This run uses the ASAP7 PDK with modified .lib files. The gates' delay, capacitance and power values were changed, so the results differ from those of the original ASAP7. The other PDK files (.lef, .gds, wire RC) are unchanged.

## config.mk

```make
export PLATFORM = asap7
export DESIGN_NAME = rst_seq_ctrl
export DESIGN_NICKNAME = d
export VERILOG_FILES = /design/src/rtl/rst_seq_ctrl.sv
export SDC_FILE = /design/constraint.sdc
export NUM_CORES = 1
export LEC_CHECK = 0
export BC_NLDM_LIB_FILES = /design/modified/asap7sc7p5t_AO_RVT_FF_nldm_211120.lib /design/modified/asap7sc7p5t_INVBUF_RVT_FF_nldm_220122.lib /design/modified/asap7sc7p5t_OA_RVT_FF_nldm_211120.lib /design/modified/asap7sc7p5t_SIMPLE_RVT_FF_nldm_211120.lib /design/modified/asap7sc7p5t_SEQ_RVT_FF_nldm_220123.lib
export BUFFER_PORTS_ARGS = -buffer_cell BUFx2_ASAP7_75t_R
export CELL_PAD_IN_SITES_DETAIL_PLACEMENT = 1
export CELL_PAD_IN_SITES_GLOBAL_PLACEMENT = 2
export CORE_MARGIN = 2
export CORE_UTILIZATION = 35
export CORNER = BC
export CTS_BUF_LIST = BUFx2_ASAP7_75t_R
export DETAILED_ROUTE_END_ITERATION = 16
export GPL_TIMING_DRIVEN = 0
export PLACE_DENSITY_LB_ADDON = 0.1
export SETUP_SLACK_MARGIN = 20.0
export SKIP_CTS_REPAIR_TIMING = 1
export SLEW_MARGIN = 40
export SYNTH_ARGS = -nofsm -noshare
export SYNTH_HDL_FRONTEND = slang
export SYNTH_SLANG_ARGS = --single-unit
```

## constraint.sdc

```tcl
# times in ps, capacitances in fF
create_clock -name clk -period 820 [get_ports clk]
set_input_delay 82 -clock clk [delete_from_list [all_inputs] [get_ports clk]]
set_output_delay 82 -clock clk [all_outputs]
set_load 0.5 [all_outputs]
```

## src/rtl/rst_seq_ctrl.sv

```systemverilog
// Reset sequencer: holds all domains in reset, then releases them
// one by one after per-domain delays; software can restart the sequence.
module rst_seq_ctrl #(
  parameter int NUM_DOM  = 4,
  parameter int CNT_W    = 8,
  parameter int HOLD_CYC = 16
) (
  input  logic                     clk,
  input  logic                     arst_n,
  input  logic [NUM_DOM*CNT_W-1:0] dly_cfg,
  input  logic                     sw_rst_req,
  output logic                     sw_rst_ack,
  output logic [NUM_DOM-1:0]       rst_n_o,
  output logic                     busy,
  output logic                     done
);

  localparam int IDX_W = (NUM_DOM > 1) ? $clog2(NUM_DOM) : 1;
  localparam int CW1   = CNT_W + 1;

  localparam logic [CNT_W:0]   HOLD_LAST = CW1'(HOLD_CYC - 1);
  localparam logic [CNT_W:0]   CNT_ONE   = CW1'(1);
  localparam logic [IDX_W-1:0] IDX_LAST  = IDX_W'(NUM_DOM - 1);
  localparam logic [IDX_W-1:0] IDX_ONE   = IDX_W'(1);

  localparam logic [1:0] S_ASSERT  = 2'd0;
  localparam logic [1:0] S_RELEASE = 2'd1;
  localparam logic [1:0] S_DONE    = 2'd2;

  logic [1:0]               state;
  logic [CNT_W:0]           cnt;
  logic [IDX_W-1:0]         idx;
  logic [NUM_DOM*CNT_W-1:0] shadow;
  logic [CNT_W-1:0]         cur_dly;
  logic                     stage_end;
  logic                     accept;

  assign cur_dly   = shadow[idx*CNT_W +: CNT_W];
  assign stage_end = (cnt == {1'b0, cur_dly});
  assign accept    = sw_rst_req && (state != S_ASSERT);
  assign busy      = ~done;

  always_ff @(posedge clk or negedge arst_n) begin
    if (!arst_n) begin
      state      <= S_ASSERT;
      cnt        <= '0;
      idx        <= '0;
      shadow     <= '0;
      rst_n_o    <= '0;
      sw_rst_ack <= 1'b0;
      done       <= 1'b0;
    end else begin
      sw_rst_ack <= 1'b0;
      if (accept) begin
        state      <= S_ASSERT;
        cnt        <= '0;
        idx        <= '0;
        rst_n_o    <= '0;
        sw_rst_ack <= 1'b1;
        done       <= 1'b0;
      end else begin
        case (state)
          S_ASSERT: begin
            if (cnt == HOLD_LAST) begin
              shadow <= dly_cfg;
              cnt    <= '0;
              idx    <= '0;
              state  <= S_RELEASE;
            end else begin
              cnt <= cnt + CNT_ONE;
            end
          end
          S_RELEASE: begin
            if (stage_end) begin
              rst_n_o[idx] <= 1'b1;
              cnt          <= '0;
              if (idx == IDX_LAST) begin
                state <= S_DONE;
                done  <= 1'b1;
              end else begin
                idx <= idx + IDX_ONE;
              end
            end else begin
              cnt <= cnt + CNT_ONE;
            end
          end
          S_DONE: begin
            state <= S_DONE;
          end
          default: begin
            state <= S_ASSERT;
            cnt   <= '0;
          end
        endcase
      end
    end
  end

endmodule

```

## asap7_excerpts/config.mk

```make
# Excerpt of asap7/config.mk
# The design's config.mk overrides what is set with ?=.
export DONT_USE_CELLS          = *x1p*_ASAP7* *xp*_ASAP7*
export DONT_USE_CELLS          += SDF* ICG*
export MIN_ROUTING_LAYER       ?= M2
export MIN_CLK_ROUTING_LAYER   ?= M4
export MAX_ROUTING_LAYER       ?= M7
```

## asap7_excerpts/tech.lef

```lef
# Excerpt of asap7/lef/asap7_tech_1x_201209.lef
LAYER M2
  TYPE ROUTING ;
  DIRECTION HORIZONTAL ;
  WIDTH 0.018 ;
  PITCH 0.045 0.036 ;
END M2
LAYER M3
  TYPE ROUTING ;
  DIRECTION VERTICAL ;
  PITCH 0.036 ;
  WIDTH 0.018 ;
END M3
LAYER M4
  TYPE ROUTING ;
  DIRECTION HORIZONTAL ;
  PITCH 0.048 ;
  WIDTH 0.024 ;
END M4
LAYER M5
  TYPE ROUTING ;
  DIRECTION VERTICAL ;
  PITCH 0.048 ;
  WIDTH 0.024 ;
END M5
LAYER M6
  TYPE ROUTING ;
  DIRECTION HORIZONTAL ;
  PITCH 0.064 ;
  WIDTH 0.032 ;
END M6
LAYER M7
  TYPE ROUTING ;
  DIRECTION VERTICAL ;
  PITCH 0.064 ;
  WIDTH 0.032 ;
  TYPE ROUTING ;
  DIRECTION VERTICAL ;
END M7
# Excerpt of asap7/lef/asap7sc7p5t_28_R_1x_220121a.lef
SITE asap7sc7p5t
  CLASS CORE ;
  SIZE 0.054 BY 0.270 ;
END asap7sc7p5t
```

## asap7_excerpts/setRC.tcl

```tcl
# Excerpt of asap7/setRC.tcl
# kohm/um and fF/um, for estimates until the routed wires are extracted.
set_layer_rc -layer M2 -resistance 4.62311E-02 -capacitance 1.84542E-01
set_layer_rc -layer M3 -resistance 3.63251E-02 -capacitance 1.53955E-01
set_layer_rc -layer M4 -resistance 2.03083E-02 -capacitance 1.89434E-01
set_layer_rc -layer M5 -resistance 1.93005E-02 -capacitance 1.71593E-01
set_layer_rc -layer M6 -resistance 1.18619E-02 -capacitance 1.76146E-01
set_layer_rc -layer M7 -resistance 1.25311E-02 -capacitance 1.47030E-01
set_wire_rc -signal -resistance 3.23151E-02 -capacitance 1.73323E-01
set_wire_rc -clock -resistance 5.13971E-02 -capacitance 1.44549E-01
```

## asap7_excerpts/modified/cells.lib

```liberty
/* modified .lib: these are not the original PDK's values */
/* An excerpt, not the whole library; the values are the modified ones that the flow read. Cells:
   for some kinds of gate, the type with the most total area after synthesis of the first run. Some
   cells of the worst setup path after synthesis of the first run are included. Some of that path's
   arcs have their delay table, with only the index points near the path's slews and loads. Where
   several tables fit an arc's edges, the slowest sets its delay; tables that set no delay on this
   path are left out. Further tables are examples, with their first few index points only. All files
   have the units and conditions of the first. Other cells, attributes and tables are omitted. */
/* /design/modified/asap7sc7p5t_AO_RVT_FF_nldm_211120.lib (modified) */
library (asap7sc7p5t_AO_RVT_FF_nldm_211120) {
  delay_model : table_lookup;
  capacitive_load_unit (1,ff);
  leakage_power_unit : "1pW";
  time_unit : "1ps";
  voltage_unit : "1V";
  input_threshold_pct_fall : 50;
  input_threshold_pct_rise : 50;
  nom_voltage : 0.77;
  output_threshold_pct_fall : 50;
  output_threshold_pct_rise : 50;
  slew_lower_threshold_pct_fall : 10;
  slew_lower_threshold_pct_rise : 10;
  slew_upper_threshold_pct_fall : 90;
  slew_upper_threshold_pct_rise : 90;
  lu_table_template (delay_template_7x7_x1) {
    variable_1 : input_net_transition;
    variable_2 : total_output_net_capacitance;
  }
  power_lut_template (power_template_7x7_x1) {
    variable_1 : input_transition_time;
    variable_2 : total_output_net_capacitance;
  }
  cell (AO21x1_ASAP7_75t_R) {
    area : 0.08748;
    leakage_power () {
      value : 170.591;
    }
    pin (Y) {
      direction : output;
      function : "(A1 * A2) + (B)";
      internal_power () {
        related_pin : "B";
        when : "(!A1 * !A2)";
        rise_power (power_template_7x7_x1) {
          index_1 ("5, 10");
          index_2 ("0.72, 1.44");
          values ( \
            "0.118335, 0.123902", \
            "0.112653, 0.117234" \
          );
        }
      }
    }
    pin (A1) {
      direction : input;
      capacitance : 0.688209;
    }
    pin (A2) {
      direction : input;
      capacitance : 0.703932;
    }
    pin (B) {
      direction : input;
      capacitance : 0.704254;
    }
  }
  cell (AO32x1_ASAP7_75t_R) {
    area : 0.11664;
    pin (Y) {
      direction : output;
      function : "(A1 * A2 * A3) + (B1 * B2)";
      timing () {
        related_pin : "B1";
        timing_sense : positive_unate;
        timing_type : combinational;
        when : "(A1 * A2 * !A3 * B2)";
        cell_rise (delay_template_7x7_x1) {
          index_1 ("20, 40, 80");
          index_2 ("0.72, 1.44, 2.88");
          values ( \
            "42.8229, 48.4722, 57.9421", \
            "51.1785, 56.9613, 66.6825", \
            "62.3081, 68.311, 78.1732" \
          );
        }
      }
    }
    pin (A1) {
      direction : input;
      capacitance : 0.617086;
    }
    pin (A2) {
      direction : input;
      capacitance : 0.521408;
    }
    pin (A3) {
      direction : input;
      capacitance : 0.574367;
    }
    pin (B1) {
      direction : input;
      capacitance : 0.539359;
    }
    pin (B2) {
      direction : input;
      capacitance : 0.491829;
    }
  }
}
/* /design/modified/asap7sc7p5t_INVBUF_RVT_FF_nldm_220122.lib (modified) */
library (asap7sc7p5t_INVBUF_RVT_FF_nldm_211120) {
  lu_table_template (delay_template_7x7_x1) {
    variable_1 : input_net_transition;
    variable_2 : total_output_net_capacitance;
  }
  cell (BUFx2_ASAP7_75t_R) {
    area : 0.0729;
    leakage_power () {
      value : 166.999;
    }
    pin (Y) {
      direction : output;
      function : "A";
    }
    pin (A) {
      direction : input;
      capacitance : 0.709762;
    }
  }
  cell (BUFx6f_ASAP7_75t_R) {
    area : 0.1458;
    pin (Y) {
      direction : output;
      function : "A";
      timing () {
        related_pin : "A";
        timing_sense : positive_unate;
        timing_type : combinational;
        cell_fall (delay_template_7x7_x1) {
          index_1 ("20, 40");
          index_2 ("2.88, 5.76, 11.52");
          values ( \
            "22.8524, 25.1377, 28.905", \
            "28.988, 31.4001, 35.3421" \
          );
        }
      }
    }
    pin (A) {
      direction : input;
      capacitance : 1.63979;
    }
  }
  cell (INVx1_ASAP7_75t_R) {
    area : 0.04374;
    leakage_power () {
      value : 45.3365;
    }
    pin (Y) {
      direction : output;
      function : "!A";
      timing () {
        related_pin : "A";
        timing_sense : negative_unate;
        timing_type : combinational;
        cell_rise (delay_template_7x7_x1) {
          index_1 ("20, 40, 80");
          index_2 ("0.72, 1.44");
          values ( \
            "14.2456, 18.9495", \
            "18.9955, 25.2334", \
            "25.5314, 34.0959" \
          );
        }
      }
    }
    pin (A) {
      direction : input;
      capacitance : 0.670042;
    }
  }
}
/* /design/modified/asap7sc7p5t_OA_RVT_FF_nldm_211120.lib (modified) */
library (asap7sc7p5t_OA_RVT_FF_nldm_211120) {
  lu_table_template (delay_template_7x7_x1) {
    variable_1 : input_net_transition;
    variable_2 : total_output_net_capacitance;
  }
  cell (OA211x2_ASAP7_75t_R) {
    area : 0.11664;
    leakage_power () {
      value : 146.127;
    }
    pin (Y) {
      direction : output;
      function : "(A1 * B * C) + (A2 * B * C)";
    }
    pin (A1) {
      direction : input;
      capacitance : 0.725162;
    }
    pin (A2) {
      direction : input;
      capacitance : 0.764361;
    }
    pin (B) {
      direction : input;
      capacitance : 0.585603;
    }
    pin (C) {
      direction : input;
      capacitance : 0.59933;
    }
  }
  cell (OA21x2_ASAP7_75t_R) {
    area : 0.10206;
    pin (Y) {
      direction : output;
      function : "(A1 * B) + (A2 * B)";
      timing () {
        related_pin : "A2";
        timing_sense : positive_unate;
        timing_type : combinational;
        cell_fall (delay_template_7x7_x1) {
          index_1 ("5, 10, 20");
          index_2 ("2.88, 5.76");
          values ( \
            "33.5201, 40.654", \
            "35.8489, 42.9763", \
            "41.0591, 48.1703" \
          );
        }
      }
    }
    pin (A1) {
      direction : input;
      capacitance : 0.828598;
    }
    pin (A2) {
      direction : input;
      capacitance : 0.868977;
    }
    pin (B) {
      direction : input;
      capacitance : 0.85267;
    }
  }
}
/* /design/modified/asap7sc7p5t_SIMPLE_RVT_FF_nldm_211120.lib (modified) */
library (asap7sc7p5t_SIMPLE_RVT_FF_nldm_250407) {
  lu_table_template (delay_template_7x7) {
    variable_1 : input_net_transition;
    variable_2 : total_output_net_capacitance;
  }
  power_lut_template (power_template_7x7) {
    variable_1 : input_transition_time;
    variable_2 : total_output_net_capacitance;
  }
  cell (AND2x2_ASAP7_75t_R) {
    area : 0.08748;
    cell_leakage_power : 178.21;
    leakage_power () {
      value : 178.21;
    }
    pin (Y) {
      direction : output;
      function : "(A * B)";
      timing () {
        related_pin : "A";
        timing_sense : positive_unate;
        timing_type : combinational;
        cell_fall (delay_template_7x7) {
          index_1 ("5, 10, 20, 40");
          index_2 ("1.44, 2.88");
          values ( \
            "23.958, 27.6131", \
            "26.7135, 30.3687", \
            "32.1014, 35.7584", \
            "40.6322, 44.4505" \
          );
        }
      }
    }
    pin (A) {
      direction : input;
      capacitance : 0.571182;
    }
    pin (B) {
      direction : input;
      capacitance : 0.582781;
    }
  }
  cell (NAND2x1_ASAP7_75t_R) {
    area : 0.08748;
    cell_leakage_power : 75.2135;
    leakage_power () {
      value : 75.2135;
    }
    pin (Y) {
      direction : output;
      function : "(!A) + (!B)";
      timing () {
        related_pin : "A";
        timing_sense : negative_unate;
        timing_type : combinational;
        cell_rise (delay_template_7x7) {
          index_1 ("5, 10, 20");
          index_2 ("0.72, 1.44, 2.88");
          values ( \
            "12.7181, 16.0018, 22.3849", \
            "15.4061, 18.7094, 25.136", \
            "20.1627, 24.0931, 30.773" \
          );
        }
      }
    }
    pin (A) {
      direction : input;
      capacitance : 0.992662;
    }
    pin (B) {
      direction : input;
      capacitance : 0.994106;
    }
  }
  cell (NOR2x1_ASAP7_75t_R) {
    area : 0.08748;
    cell_leakage_power : 75.2316;
    leakage_power () {
      value : 75.2316;
    }
    pin (Y) {
      direction : output;
      function : "(!A * !B)";
      timing () {
        related_pin : "A";
        timing_sense : negative_unate;
        timing_type : combinational;
        cell_rise (delay_template_7x7) {
          index_1 ("5, 10");
          index_2 ("0.72, 1.44, 2.88");
          values ( \
            "7.61952, 9.74092, 13.8901", \
            "8.98815, 11.1773, 15.3472" \
          );
        }
      }
      internal_power () {
        related_pin : "B";
        rise_power (power_template_7x7) {
          index_1 ("5, 10, 20");
          index_2 ("0.72, 1.44");
          values ( \
            "0.687677, 0.703569", \
            "0.670008, 0.683187", \
            "0.666885, 0.673572" \
          );
        }
      }
    }
    pin (A) {
      direction : input;
      capacitance : 1.19838;
    }
    pin (B) {
      direction : input;
      capacitance : 1.21461;
    }
  }
  cell (OR3x1_ASAP7_75t_R) {
    area : 0.08748;
    cell_leakage_power : 134.692;
    leakage_power () {
      value : 134.692;
    }
    pin (Y) {
      direction : output;
      function : "(A) + (B) + (C)";
      timing () {
        related_pin : "A";
        timing_sense : positive_unate;
        timing_type : combinational;
        cell_fall (delay_template_7x7) {
          index_1 ("10, 20");
          index_2 ("0.72, 1.44, 2.88");
          values ( \
            "22.1152, 25.0532, 29.9518", \
            "25.3909, 28.3265, 33.2252" \
          );
        }
      }
    }
    pin (A) {
      direction : input;
      capacitance : 0.732138;
    }
    pin (B) {
      direction : input;
      capacitance : 0.686769;
    }
    pin (C) {
      direction : input;
      capacitance : 0.72382;
    }
  }
  cell (TIEHIx1_ASAP7_75t_R) {
    area : 0.04374;
    cell_leakage_power : 1.1243;
    leakage_power () {
      value : 1.1243;
    }
    pin (H) {
      direction : output;
      function : "1";
    }
  }
  cell (XNOR2x2_ASAP7_75t_R) {
    area : 0.16038;
    cell_leakage_power : 296.381;
    leakage_power () {
      value : 296.381;
    }
    pin (Y) {
      direction : output;
      function : "(A * B) + (!A * !B)";
      timing () {
        related_pin : "A";
        timing_sense : non_unate;
        timing_type : combinational;
        cell_rise (delay_template_7x7) {
          index_1 ("5, 10, 20");
          index_2 ("1.44, 2.88, 5.76");
          values ( \
            "30.2735, 33.5839, 39.5273", \
            "31.9604, 35.2787, 41.2161", \
            "34.9128, 38.2269, 44.1796" \
          );
        }
      }
    }
    pin (A) {
      direction : input;
      capacitance : 1.09306;
    }
    pin (B) {
      direction : input;
      capacitance : 1.02448;
    }
  }
}
/* /design/modified/asap7sc7p5t_SEQ_RVT_FF_nldm_220123.lib (modified) */
library (asap7sc7p5t_SEQ_RVT_FF_nldm_220123) {
  lu_table_template (delay_template_7x7) {
    variable_1 : input_net_transition;
    variable_2 : total_output_net_capacitance;
  }
  power_lut_template (passive_power_template_7x1) {
    variable_1 : input_transition_time;
  }
  cell (DFFASRHQNx1_ASAP7_75t_R) {
    area : 0.37908;
    leakage_power () {
      value : 238.339;
    }
    pin (QN) {
      direction : output;
      function : "IQN";
      timing () {
        related_pin : "CLK";
        timing_sense : non_unate;
        timing_type : rising_edge;
        cell_fall (delay_template_7x7) {
          index_1 ("5, 10");
          index_2 ("1.44, 2.88, 5.76");
          values ( \
            "48.1244, 55.6404, 67.104", \
            "49.9537, 57.4705, 68.9306" \
          );
        }
      }
    }
    pin (CLK) {
      direction : input;
      capacitance : 0.52831;
      internal_power () {
        when : "(!D * !RESETN * !SETN * !QN)";
        rise_power (passive_power_template_7x1) {
          index_1 ("5, 10");
          values ( \
            "0.270945, 0.267025" \
          );
        }
      }
    }
    pin (D) {
      direction : input;
      capacitance : 0.6546;
    }
    pin (RESETN) {
      direction : input;
      capacitance : 0.843054;
    }
    pin (SETN) {
      direction : input;
      capacitance : 1.22268;
    }
    ff (IQN,IQNN) {
      clear : "!SETN";
      clocked_on : "CLK";
      next_state : "!D";
      preset : "!RESETN";
    }
  }
}
```

Results with the modified .lib:
The excerpt's cells in the synthesized netlist of the first run
Instances and area
  DFFASRHQNx1: number 51, area of all instances 19.333 sq um
  AO21x1: number 45, area of all instances 3.937 sq um
  NOR2x1: number 42, area of all instances 3.674 sq um
  OR3x1: number 18, area of all instances 1.575 sq um
  NAND2x1: number 17, area of all instances 1.487 sq um
  INVx1: number 29, area of all instances 1.268 sq um
  OA211x2: number 10, area of all instances 1.166 sq um
  AND2x2: number 11, area of all instances 0.962 sq um
  OA21x2: number 8, area of all instances 0.816 sq um
  BUFx2: number 9, area of all instances 0.656 sq um
  XNOR2x2: number 4, area of all instances 0.642 sq um
  AO32x1: number 3, area of all instances 0.350 sq um
  BUFx6f: number 1, area of all instances 0.146 sq um
  TIEHIx1: number 1, area of all instances 0.044 sq um
  other types (13): number 38, area of all instances 4.082 sq um
  total: number 287, area of all instances 40.139 sq um

Slew, load and delay along the worst setup path after synthesis of the first run
No wires, ideal clock.
Launch
  path kind: flip-flop to flip-flop
  clock arrival at the launching flip-flop: 0.0 ps
Arc by arc
  DFFASRHQNx1: pins CLK to QN, transitions rise to fall, input slew 0.0 ps, load 3.20 fF, arc delay 55.1 ps, arrival at the output 55.1 ps
  BUFx6f: pins A to Y, transitions fall to fall, input slew 33.7 ps, load 9.17 fF, arc delay 31.7 ps, arrival at the output 86.8 ps
  AND2x2: pins A to Y, transitions fall to fall, input slew 16.7 ps, load 0.70 fF, arc delay 28.5 ps, arrival at the output 115.3 ps
  AO21x1: pins B to Y, transitions fall to fall, input slew 9.6 ps, load 1.78 fF, arc delay 38.9 ps, arrival at the output 154.2 ps
  AO32x1: pins A3 to Y, transitions fall to fall, input slew 25.5 ps, load 0.73 fF, arc delay 54.2 ps, arrival at the output 208.5 ps
  OR3x1: pins A to Y, transitions fall to fall, input slew 18.2 ps, load 1.41 fF, arc delay 27.6 ps, arrival at the output 236.1 ps
  OR4x1: pins C to Y, transitions fall to fall, input slew 13.8 ps, load 0.87 fF, arc delay 31.3 ps, arrival at the output 267.3 ps
  OA21x2: pins A2 to Y, transitions fall to fall, input slew 12.3 ps, load 5.12 fF, arc delay 42.6 ps, arrival at the output 309.9 ps
  INVx1: pins A to Y, transitions fall to rise, input slew 29.6 ps, load 1.23 fF, arc delay 20.4 ps, arrival at the output 330.3 ps
  AO32x1: pins B1 to Y, transitions rise to rise, input slew 24.5 ps, load 0.65 fF, arc delay 44.2 ps, arrival at the output 374.5 ps
At the end point
  arrival: 374.5 ps
  data required time: 801.1 ps
  setup slack: 426.7 ps

Results with the modified .lib:
==> results of run 1 <==
flip-flops by register name (all words and copies together), names as in the netlist:
signal / count
sw_rst_ack: 1
shadow: 32
rst_n_o: 4
done: 1
state: 2
cnt: 9
idx: 2
cell usage after synthesis, drive strengths merged:
master     count
DFFASRHQN     51
AO211          1
INV           31
AOI21          7
AO21          45
BUF           12
OA211         10
XNOR2          4
AND2          11
NOR3           1
AND3           7
OR5            4
NAND2         17
OAI21          4
OA21           8
AO32           3
AND5           1
TIEHI          1
AOI211         1
OR3           18
NOR2          42
OR4            2
OR2            6
per-stage QoR:
stage                     instance area [µm²]  cells  hold WS [ps]  util (%)
after global placement                   47.6    456          57.8      42.5
after CTS                                48.2    464          35.9      43.0
after floorplan                          42.3    337          55.9         -
final                                    48.7    466          6.81      43.5
after detailed placement                 47.6    456          58.3      42.5
after global routing                     48.7    466          1.79      43.5
worst max-delay path by stage:
stage / startpoint / end / slack, ps / cells past startpoint
floorplan: idx[1]$_DFFE_PN0P_ / state[0]$_DFFE_PN0P_ / 427 / 9
global placement: idx[0]$_DFFE_PN0P_ / state[0]$_DFFE_PN0P_ / 396 / 9
detailed placement: idx[0]$_DFFE_PN0P_ / state[0]$_DFFE_PN0P_ / 396 / 9
CTS: idx[0]$_DFFE_PN0P_ / state[0]$_DFFE_PN0P_ / 388 / 9
global route: idx[0]$_DFFE_PN0P_ / state[0]$_DFFE_PN0P_ / 375 / 9
finish: idx[1]$_DFFE_PN0P_ / state[0]$_DFFE_PN0P_ / 389 / 9
metal layers:
layer  up-vias  part of all wire (%)  GRT usage [%]
M5           0                   4.3           1.83
M7           -                     0              0
M6           0                     0              0
M3         112                    48           10.2
M4          29                   7.0           2.16
M2        1618                    41           11.5
M1        1107                     -              -
final cells by class:
cell class / count / area (µm²) / share of cell area [%]
clock buffer: 5 / 0.365 / 0.749
inverter: 31 / 1.40 / 2.88
multi-input combinational: 192 / 18.4 / 37.8
clock inverter: 3 / 0.190 / 0.389
tap: 78 / 2.27 / 4.67
timing repair buffer: 43 / 3.53 / 7.25
buffer: 12 / 0.977 / 2.01
sequential: 51 / 19.3 / 39.7
tie: 51 / 2.23 / 4.58
logic make-up (layout without fill, tap and decap cells):
group           Yosys count  in the layout  synth area share [%]
compound gates           79             79                  19.8
flops                    51             51                  48.2
xor+xnor                  4              4                  1.60
other cells               1             51                 0.109
buf+inv                  43             94                  5.92
simple gates            109            109                  24.4
power breakdown:
| part | switching (mW) | leakage, nW | internal (mW) | total, mW |
|---|---|---|---|---|
| clock network | 0.0325 | 0.576 | 0.0117 | 0.0442 |
| registers | 0.0107 | 6.43 | 0.0557 | 0.0664 |
| logic | 0.0728 | 33.9 | 0.0547 | 0.128 |
| total | 0.116 | 40.9 | 0.122 | 0.238 |
critical path, stage by stage, from the launching register on:
cell	delay (ps)
DFFASRHQNx1	70
BUFx6f	34
AND2x2	31
AO21x1	43
AO32x1	59
OR3x1	30
OR4x1	33
OA21x2	45
INVx1	24
AO32x1	47
==> results.yml, run 1 <==
detailed_routing:
  wl_per_cell_um: 1.94
  drt_iter0_drc: 60
  vias: 2866
  via_per_inst: 6.15
  wl_m2_um: 369
  wl_m3_um: 431
  drc: 0
  dr_wl_m4_um: 63
  drtPass1Iterations: 4
  drt-total-wl_um: 903
  ant_nets: 0
floorplanning:
  io_pins: 42
  coreArea_um2: 112
  std_cell_rows: 39
  start_util_pct: 35.8
  die_h_um: 14.7
  die_area_um2: 216
  die_x_um: 14.7
cells_and_area:
  fillers: 754
  syn_to_final_growth_pct: 21.3
  final_common_cell: "BUFx2"
  drive_gt1_share_pct: 27.1
  nNetsFinal: 422
  antenna_cells: 0
  mostFrequentLayoutCells: "BUFx2 (54), DFFASRHQNx1 (51), TIEHIx1 (51), AO21x1 (45), NOR2x1 (42)"
outcome:
  run_status: "finished clean"
sta:
  clock.fmax_mhz: 2320
  max-slew-margin-rel_pct: 76.6
  fin_crit_ps: 431
  rsz0062_at_grt: "no"
  setup_ws_ps: 389
  period_share_pct: 52.6
  tns_ps: 0
  worst-slew-pin-transition_ps: 74.9
  hold_viol_final: 0
  finalMaxSlewViolations: 0
  finalSetupViolations: 0
  skew_ps: 7.92
job:
  drv_cap: 0
placement:
  port_buffers: 41
  place.gp.congestion: 0.552
  hpwl_um: 693
  dp_slack_ps: 396
yosys:
  syn_inst: 287
  syn_area_um2: 40.1
  yosysTopAreaCell: "DFFASRHQNx1"
  ys_seq_elements: 51
  ys_types: 27
  syn_avg_cell_area_um2: 0.140
  synth_warnings: 1
  synth_area_leaders: "DFFASRHQNx1 (48%), AO21x1 (9.8%), NOR2x1 (9.2%)"
  seq_area_frac_synth_pct: 48.2
  synth_top_area_share_pct: 48.2
clocking:
  root_buffer: "BUFx2"
  htree_levels: 2
  path_clk_slew_ps: 51
  cts_tree: "built"
  cts_buffers: 5
  clock_latency_ps: 66
  cts_num_sinks: 51
  clk_path_buf_depth: 2
worst_setup_path:
  critPathKind: "flop to flop"
  r2r_start: "idx[1]$_DFFE_PN0P_"
  crit_fanout: 10
  crit_required_ps: 873
  rr_worst_depth: 9
  reg2reg_to: "state[0]$_DFFE_PN0P_"
  ff2ff_setup_slack_ps: 389
  endpoint_kind: "flop"
  cp-start-kind: "flop"
  worstPathArrival_ps: 484
hold_path:
  min_path_type: "primary input to asynchronous set/reset pin"
power:
  leakage_nw: 40.9
  p_per_area_nw_per_um2: 4890
  power_mw: 0.238
  ir_worst_vdd_mv: 1.81
global_route:
  grtUsageTotal_pct: 5.25
  grt_max_degree: 52
  first_global_vias: 2752
  grt_pass1_wl_um: 1440
  gr-total-overflow: 0
Power figures use the tool's default switching activity.
==> inputs of run 2 (changes only) <==
==> constraint.sdc (replaced) <==
# times in ps, capacitances in fF
create_clock -name clk -period 436 [get_ports clk]
set_input_delay 43.6 -clock clk [delete_from_list [all_inputs] [get_ports clk]]
set_output_delay 43.6 -clock clk [all_outputs]
set_load 0.5 [all_outputs]
Results with the modified .lib:
==> results.yml, run 2 (same netlist as run 1, synthesis figures left out) <==
worst_setup_path:
  worst-path-buf-inv: 2
  path_common_cell: "AO21x1"
  worstPathCellList: "BUFx6f -> INVx3 -> AO21x1 -> AO32x1 -> OR3x1 -> OR4x1 -> OA21x2 -> AO21x1 -> AO21x1"
  crit_fanout: 10
  crit_slowest_cell: "DFFASRHQNx1"
  cp_top_family: "compound AO/OA/AOI/OAI gates"
  max_stage_delay_ps: 69
  cp-start-kind: "flop"
  critPathKind: "flop to flop"
  endpoint_kind: "flop"
  worstPathArrival_ps: 486
  crit_required_ps: 498
placement:
  place.gp.congestion: 0.552
  dp_slack_ps: 11.8
  dp.cells: 456
  port_buffers: 41
  postPlaceCellArea_um2: 47.6
  hpwl_um: 693
detailed_routing:
  drc: 0
  drt-total-wl_um: 930
  drt_iter0_drc: 41
  via_per_inst: 5.99
  drtPass1Iterations: 4
  wl_per_cell_um: 1.85
  ant_nets: 0
  vias: 3020
sta:
  finalMaxSlewViolations: 0
  hold_viol_final: 0
  fin_crit_ps: 423
  setup_ws_ps: 12.9
  holdWs_ps: 7.66
  finalSetupViolations: 0
  worst-slew-pin-transition_ps: 74.8
  tns_ps: 0
  max-slew-margin-rel_pct: 76.6
  rsz0062_at_grt: "yes"
  clock.fmax_mhz: 2360
  period_share_pct: 97.1
  skew_ps: 8.28
cells_and_area:
  final_area_um2: 51.6
  largest-register: "shadow"
  syn_to_final_growth_pct: 28.4
  antenna_cells: 0
  fin_util_pct: 46.0
  largest_reg_flops: 32
  nNetsFinal: 460
  drive_gt1_share_pct: 33.6
  final_common_cell: "BUFx2"
  fin_cells: 504
  mostFrequentLayoutCells: "BUFx2 (87), DFFASRHQNx1 (51), TIEHIx1 (51), AO21x1 (45), NOR2x1 (42)"
  reg_top3: "shadow: 32 flops, cnt: 9 flops, rst_n_o: 4 flops"
global_route:
  grt_max_degree: 52
  gr-total-overflow: 0
  first_global_vias: 2752
  grt.busiest_layer: "M2"
  m4_usage_pct: 2.16
  m2_usage_pct: 11.5
  use_m3_pct: 10.2
  grtUsageTotal_pct: 5.25
  grt_pass1_wl_um: 1440
clocking:
  cts_tree: "built"
  cts_buffers: 5
  root_buffer: "BUFx2"
  clock_latency_ps: 66
  cts_num_sinks: 51
  path_clk_slew_ps: 51
  clk_path_buf_depth: 2
  htree_levels: 2
floorplanning:
  coreArea_um2: 112
  die_h_um: 14.7
  std_cell_rows: 39
  io_pins: 42
  start_util_pct: 35.8
  die_area_um2: 216
  die_x_um: 14.7
hold_path:
  min_path_type: "primary input to asynchronous set/reset pin"
job:
  drv_cap: 0
outcome:
  run_status: "finished clean"
power:
  leakage_nw: 44.9
  ir_worst_vdd_mv: 3.48
  power_mw: 0.468
  p_per_area_nw_per_um2: 9080
==> run 2: layout make-up <==
type / count / area [µm²]
fill: 792 / 60.5
sequential: 51 / 19.3
multi-input combinational: 192 / 18.4
timing repair buffer: 81 / 6.37
tap: 78 / 2.27
tie: 51 / 2.23
inverter: 31 / 1.40
buffer: 12 / 1.01
clock buffer: 5 / 0.365
clock inverter: 3 / 0.190
==> run 2: worst paths after layout <==
check	slack, ps	depth (start not counted)	start	end
setup / recovery	13	9	idx[1]$_DFFE_PN0P_	cnt[1]$_DFFE_PN0P_
hold / removal	8	3	arst_n	cnt[3]$_DFFE_PN0P_
setup reg to reg	13	9	idx[1]$_DFFE_PN0P_	cnt[1]$_DFFE_PN0P_
hold reg to reg	57	1	rst_n_o[3]$_DFFE_PN0P_	rst_n_o[3]$_DFFE_PN0P_
max in group asynchronous	398	3	arst_n	shadow[24]$_DFFE_PN0P_
min in group clk	16	3	dly_cfg[4]	shadow[4]$_DFFE_PN0P_
==> run 2: where the power goes <==
| group | switching (mW) | internal (mW) |
|---|---|---|
| Combinational | 0.141 | 0.119 |
| Sequential | 0.0200 | 0.105 |
| Clock | 0.0611 | 0.0219 |
| Total | 0.222 | 0.246 |
==> run 2: tightest hold or removal path, stage by stage <==
cell and delay, ps:
BUFx2 14, BUFx3 24, BUFx12f 25
==> run 2: per-layer routing <==
metal | wire length [µm] | up-vias
M1 | - | 1183
M2 | 380 | 1705
M3 | 454 | 104
M4 | 57 | 28
M5 | 37 | 0
M6 | 0 | 0
M7 | 0 | -
==> inputs of run 3 (changes only) <==
--- a/config.mk
+++ b/config.mk
@@ -7,8 +7,8 @@
 export LEC_CHECK = 0
 export BC_NLDM_LIB_FILES = /design/modified/asap7sc7p5t_AO_RVT_FF_nldm_211120.lib /design/modified/asap7sc7p5t_INVBUF_RVT_FF_nldm_220122.lib /design/modified/asap7sc7p5t_OA_RVT_FF_nldm_211120.lib /design/modified/asap7sc7p5t_SIMPLE_RVT_FF_nldm_211120.lib /design/modified/asap7sc7p5t_SEQ_RVT_FF_nldm_220123.lib
 export BUFFER_PORTS_ARGS = -buffer_cell BUFx2_ASAP7_75t_R
-export CELL_PAD_IN_SITES_DETAIL_PLACEMENT = 1
-export CELL_PAD_IN_SITES_GLOBAL_PLACEMENT = 2
+export CELL_PAD_IN_SITES_DETAIL_PLACEMENT = 0
+export CELL_PAD_IN_SITES_GLOBAL_PLACEMENT = 1
 export CORE_MARGIN = 2
 export CORE_UTILIZATION = 35
 export CORNER = BC
Results with the modified .lib:
==> results.yml, run 3 (same netlist as run 1, synthesis figures left out) <==
floorplanning:
  io_pins: 42
  die_area_um2: 216
  die_x_um: 14.7
  std_cell_rows: 39
  coreArea_um2: 112
  die_h_um: 14.7
  start_util_pct: 35.8
power:
  p_per_area_nw_per_um2: 8960
  ir_worst_vdd_mv: 3.54
  leakage_nw: 43.3
worst_setup_path:
  worstPathArrival_ps: 487
  endpoint_kind: "flop"
  critPathKind: "flop to flop"
  r2r_start: "idx[1]$_DFFE_PN0P_"
  crit_start: "idx[1]$_DFFE_PN0P_"
  rr_worst_depth: 9
  cp-start-kind: "flop"
  ff2ff_setup_slack_ps: 10
  crit_required_ps: 496
  crit_fanout: 10
cells_and_area:
  reg_top3: "shadow: 32 flops, cnt: 9 flops, rst_n_o: 4 flops"
  drive_gt1_share_pct: 31.8
  nNetsFinal: 450
  mostFrequentLayoutCells: "BUFx2 (80), DFFASRHQNx1 (51), TIEHIx1 (51), AO21x1 (45), NOR2x1 (42)"
  largest-register: "shadow"
  antenna_cells: 0
  final_area_um2: 50.7
  syn_to_final_growth_pct: 26.2
  fin_cells: 493
  final_common_cell: "BUFx2"
  largest_reg_flops: 32
clocking:
  cts_tree: "built"
  path_clk_slew_ps: 47
  root_buffer: "BUFx2"
  clk_path_buf_depth: 2
  cts_num_sinks: 51
  cts_buffers: 5
  clock_latency_ps: 64
  htree_levels: 2
sta:
  period_share_pct: 97.8
  finalMaxSlewViolations: 0
  rsz0062_at_grt: "yes"
  finalSetupViolations: 0
  clock.fmax_mhz: 2350
  max-slew-margin-rel_pct: 77.6
  tns_ps: 0
  setup_ws_ps: 9.60
  fin_crit_ps: 426
  worst-slew-pin-transition_ps: 71.8
  hold_viol_final: 0
  skew_ps: 7.68
detailed_routing:
  wl_per_cell_um: 1.76
  drt-total-wl_um: 867
  via_per_inst: 5.92
  drtPass1Iterations: 3
  ant_nets: 0
  vias: 2921
  wl_m3_um: 420
  drc: 0
  dr_wl_m4_um: 62
  drt_iter0_drc: 76
  wl_m2_um: 348
global_route:
  grt_pass1_wl_um: 1360
  gr-total-overflow: 0
  grtUsageTotal_pct: 4.96
  first_global_vias: 2573
  grt_max_degree: 52
hold_path:
  min_path_type: "primary input to flop"
  hold_path_startpoint: "dly_cfg[31]"
  hold_depth: 2
job:
  drv_cap: 0
outcome:
  run_status: "finished clean"
placement:
  hpwl_um: 669
  port_buffers: 41
  dp.cells: 456
  postPlaceCellArea_um2: 47.6
  place.gp.congestion: 0.558
  dp_slack_ps: 14.8
-- run 3: cell types whose count changed in the layout (fill, tap and decap cells not counted) --
cell,change
BUFx2,-7
BUFx3,-3
INVx3,-2
BUFx10,+1
BUFx12f,-1
INVx4,+1
-- run 3: area by class of cell --
class / count / area [µm²]
multi-input combinational: 192 / 18.4
clock inverter: 2 / 0.117
buffer: 12 / 1.01
clock buffer: 5 / 0.365
tie: 51 / 2.23
sequential: 51 / 19.3
fill: 655 / 61.4
timing repair buffer: 71 / 5.54
tap: 78 / 2.27
inverter: 31 / 1.41
-- run 3: critical path: stages, from the launching register on --
cell         delay [ps]
DFFASRHQNx1          69
BUFx6f               33
AND2x2               30
AO21x1               43
AO32x1               61
OR3x1                29
OR4x1                32
OA21x2               44
AND5x1               43
AO21x1               33
-- run 3: final timing paths --
path,to
max,cnt[2]$_DFFE_PN0P_
min,shadow[31]$_DFFE_PN0P_
max reg2reg,cnt[2]$_DFFE_PN0P_
min reg2reg,rst_n_o[3]$_DFFE_PN0P_
max in group asynchronous,shadow[3]$_DFFE_PN0P_
min in group asynchronous,cnt[4]$_DFFE_PN0P_
-- run 3: power by group --
part	total (mW)	internal, mW	switching [mW]
sequential	0.124	0.105	0.0196
combinational	0.253	0.114	0.139
clock	0.0770	0.0201	0.0568
-- run 3: metrics by stage --
| stage | util, % | hold WS [ps] | power, mW |
|---|---|---|---|
| detailed placement | 42.5 | 58.3 | 0.364 |
| global route | 45.2 | 0.0543 | 0.475 |
| global placement | 42.5 | 57.6 | 0.364 |
| finish | 45.2 | 3.23 | 0.454 |
| floorplan | - | 23.5 | 0.321 |
| CTS | 42.9 | -0.254 | 0.443 |
-- run 3: metal layers --
| layer | vias up | part of all wire [%] | GRT usage (%) |
|---|---|---|---|
| M1 | 1162 | - | - |
| M2 | 1607 | 40 | 10.9 |
| M3 | 125 | 48 | 9.79 |
| M4 | 27 | 7.2 | 1.94 |
| M5 | 0 | 4.2 | 1.57 |
| M6 | 0 | 0 | 0 |
| M7 | - | 0 | 0 |
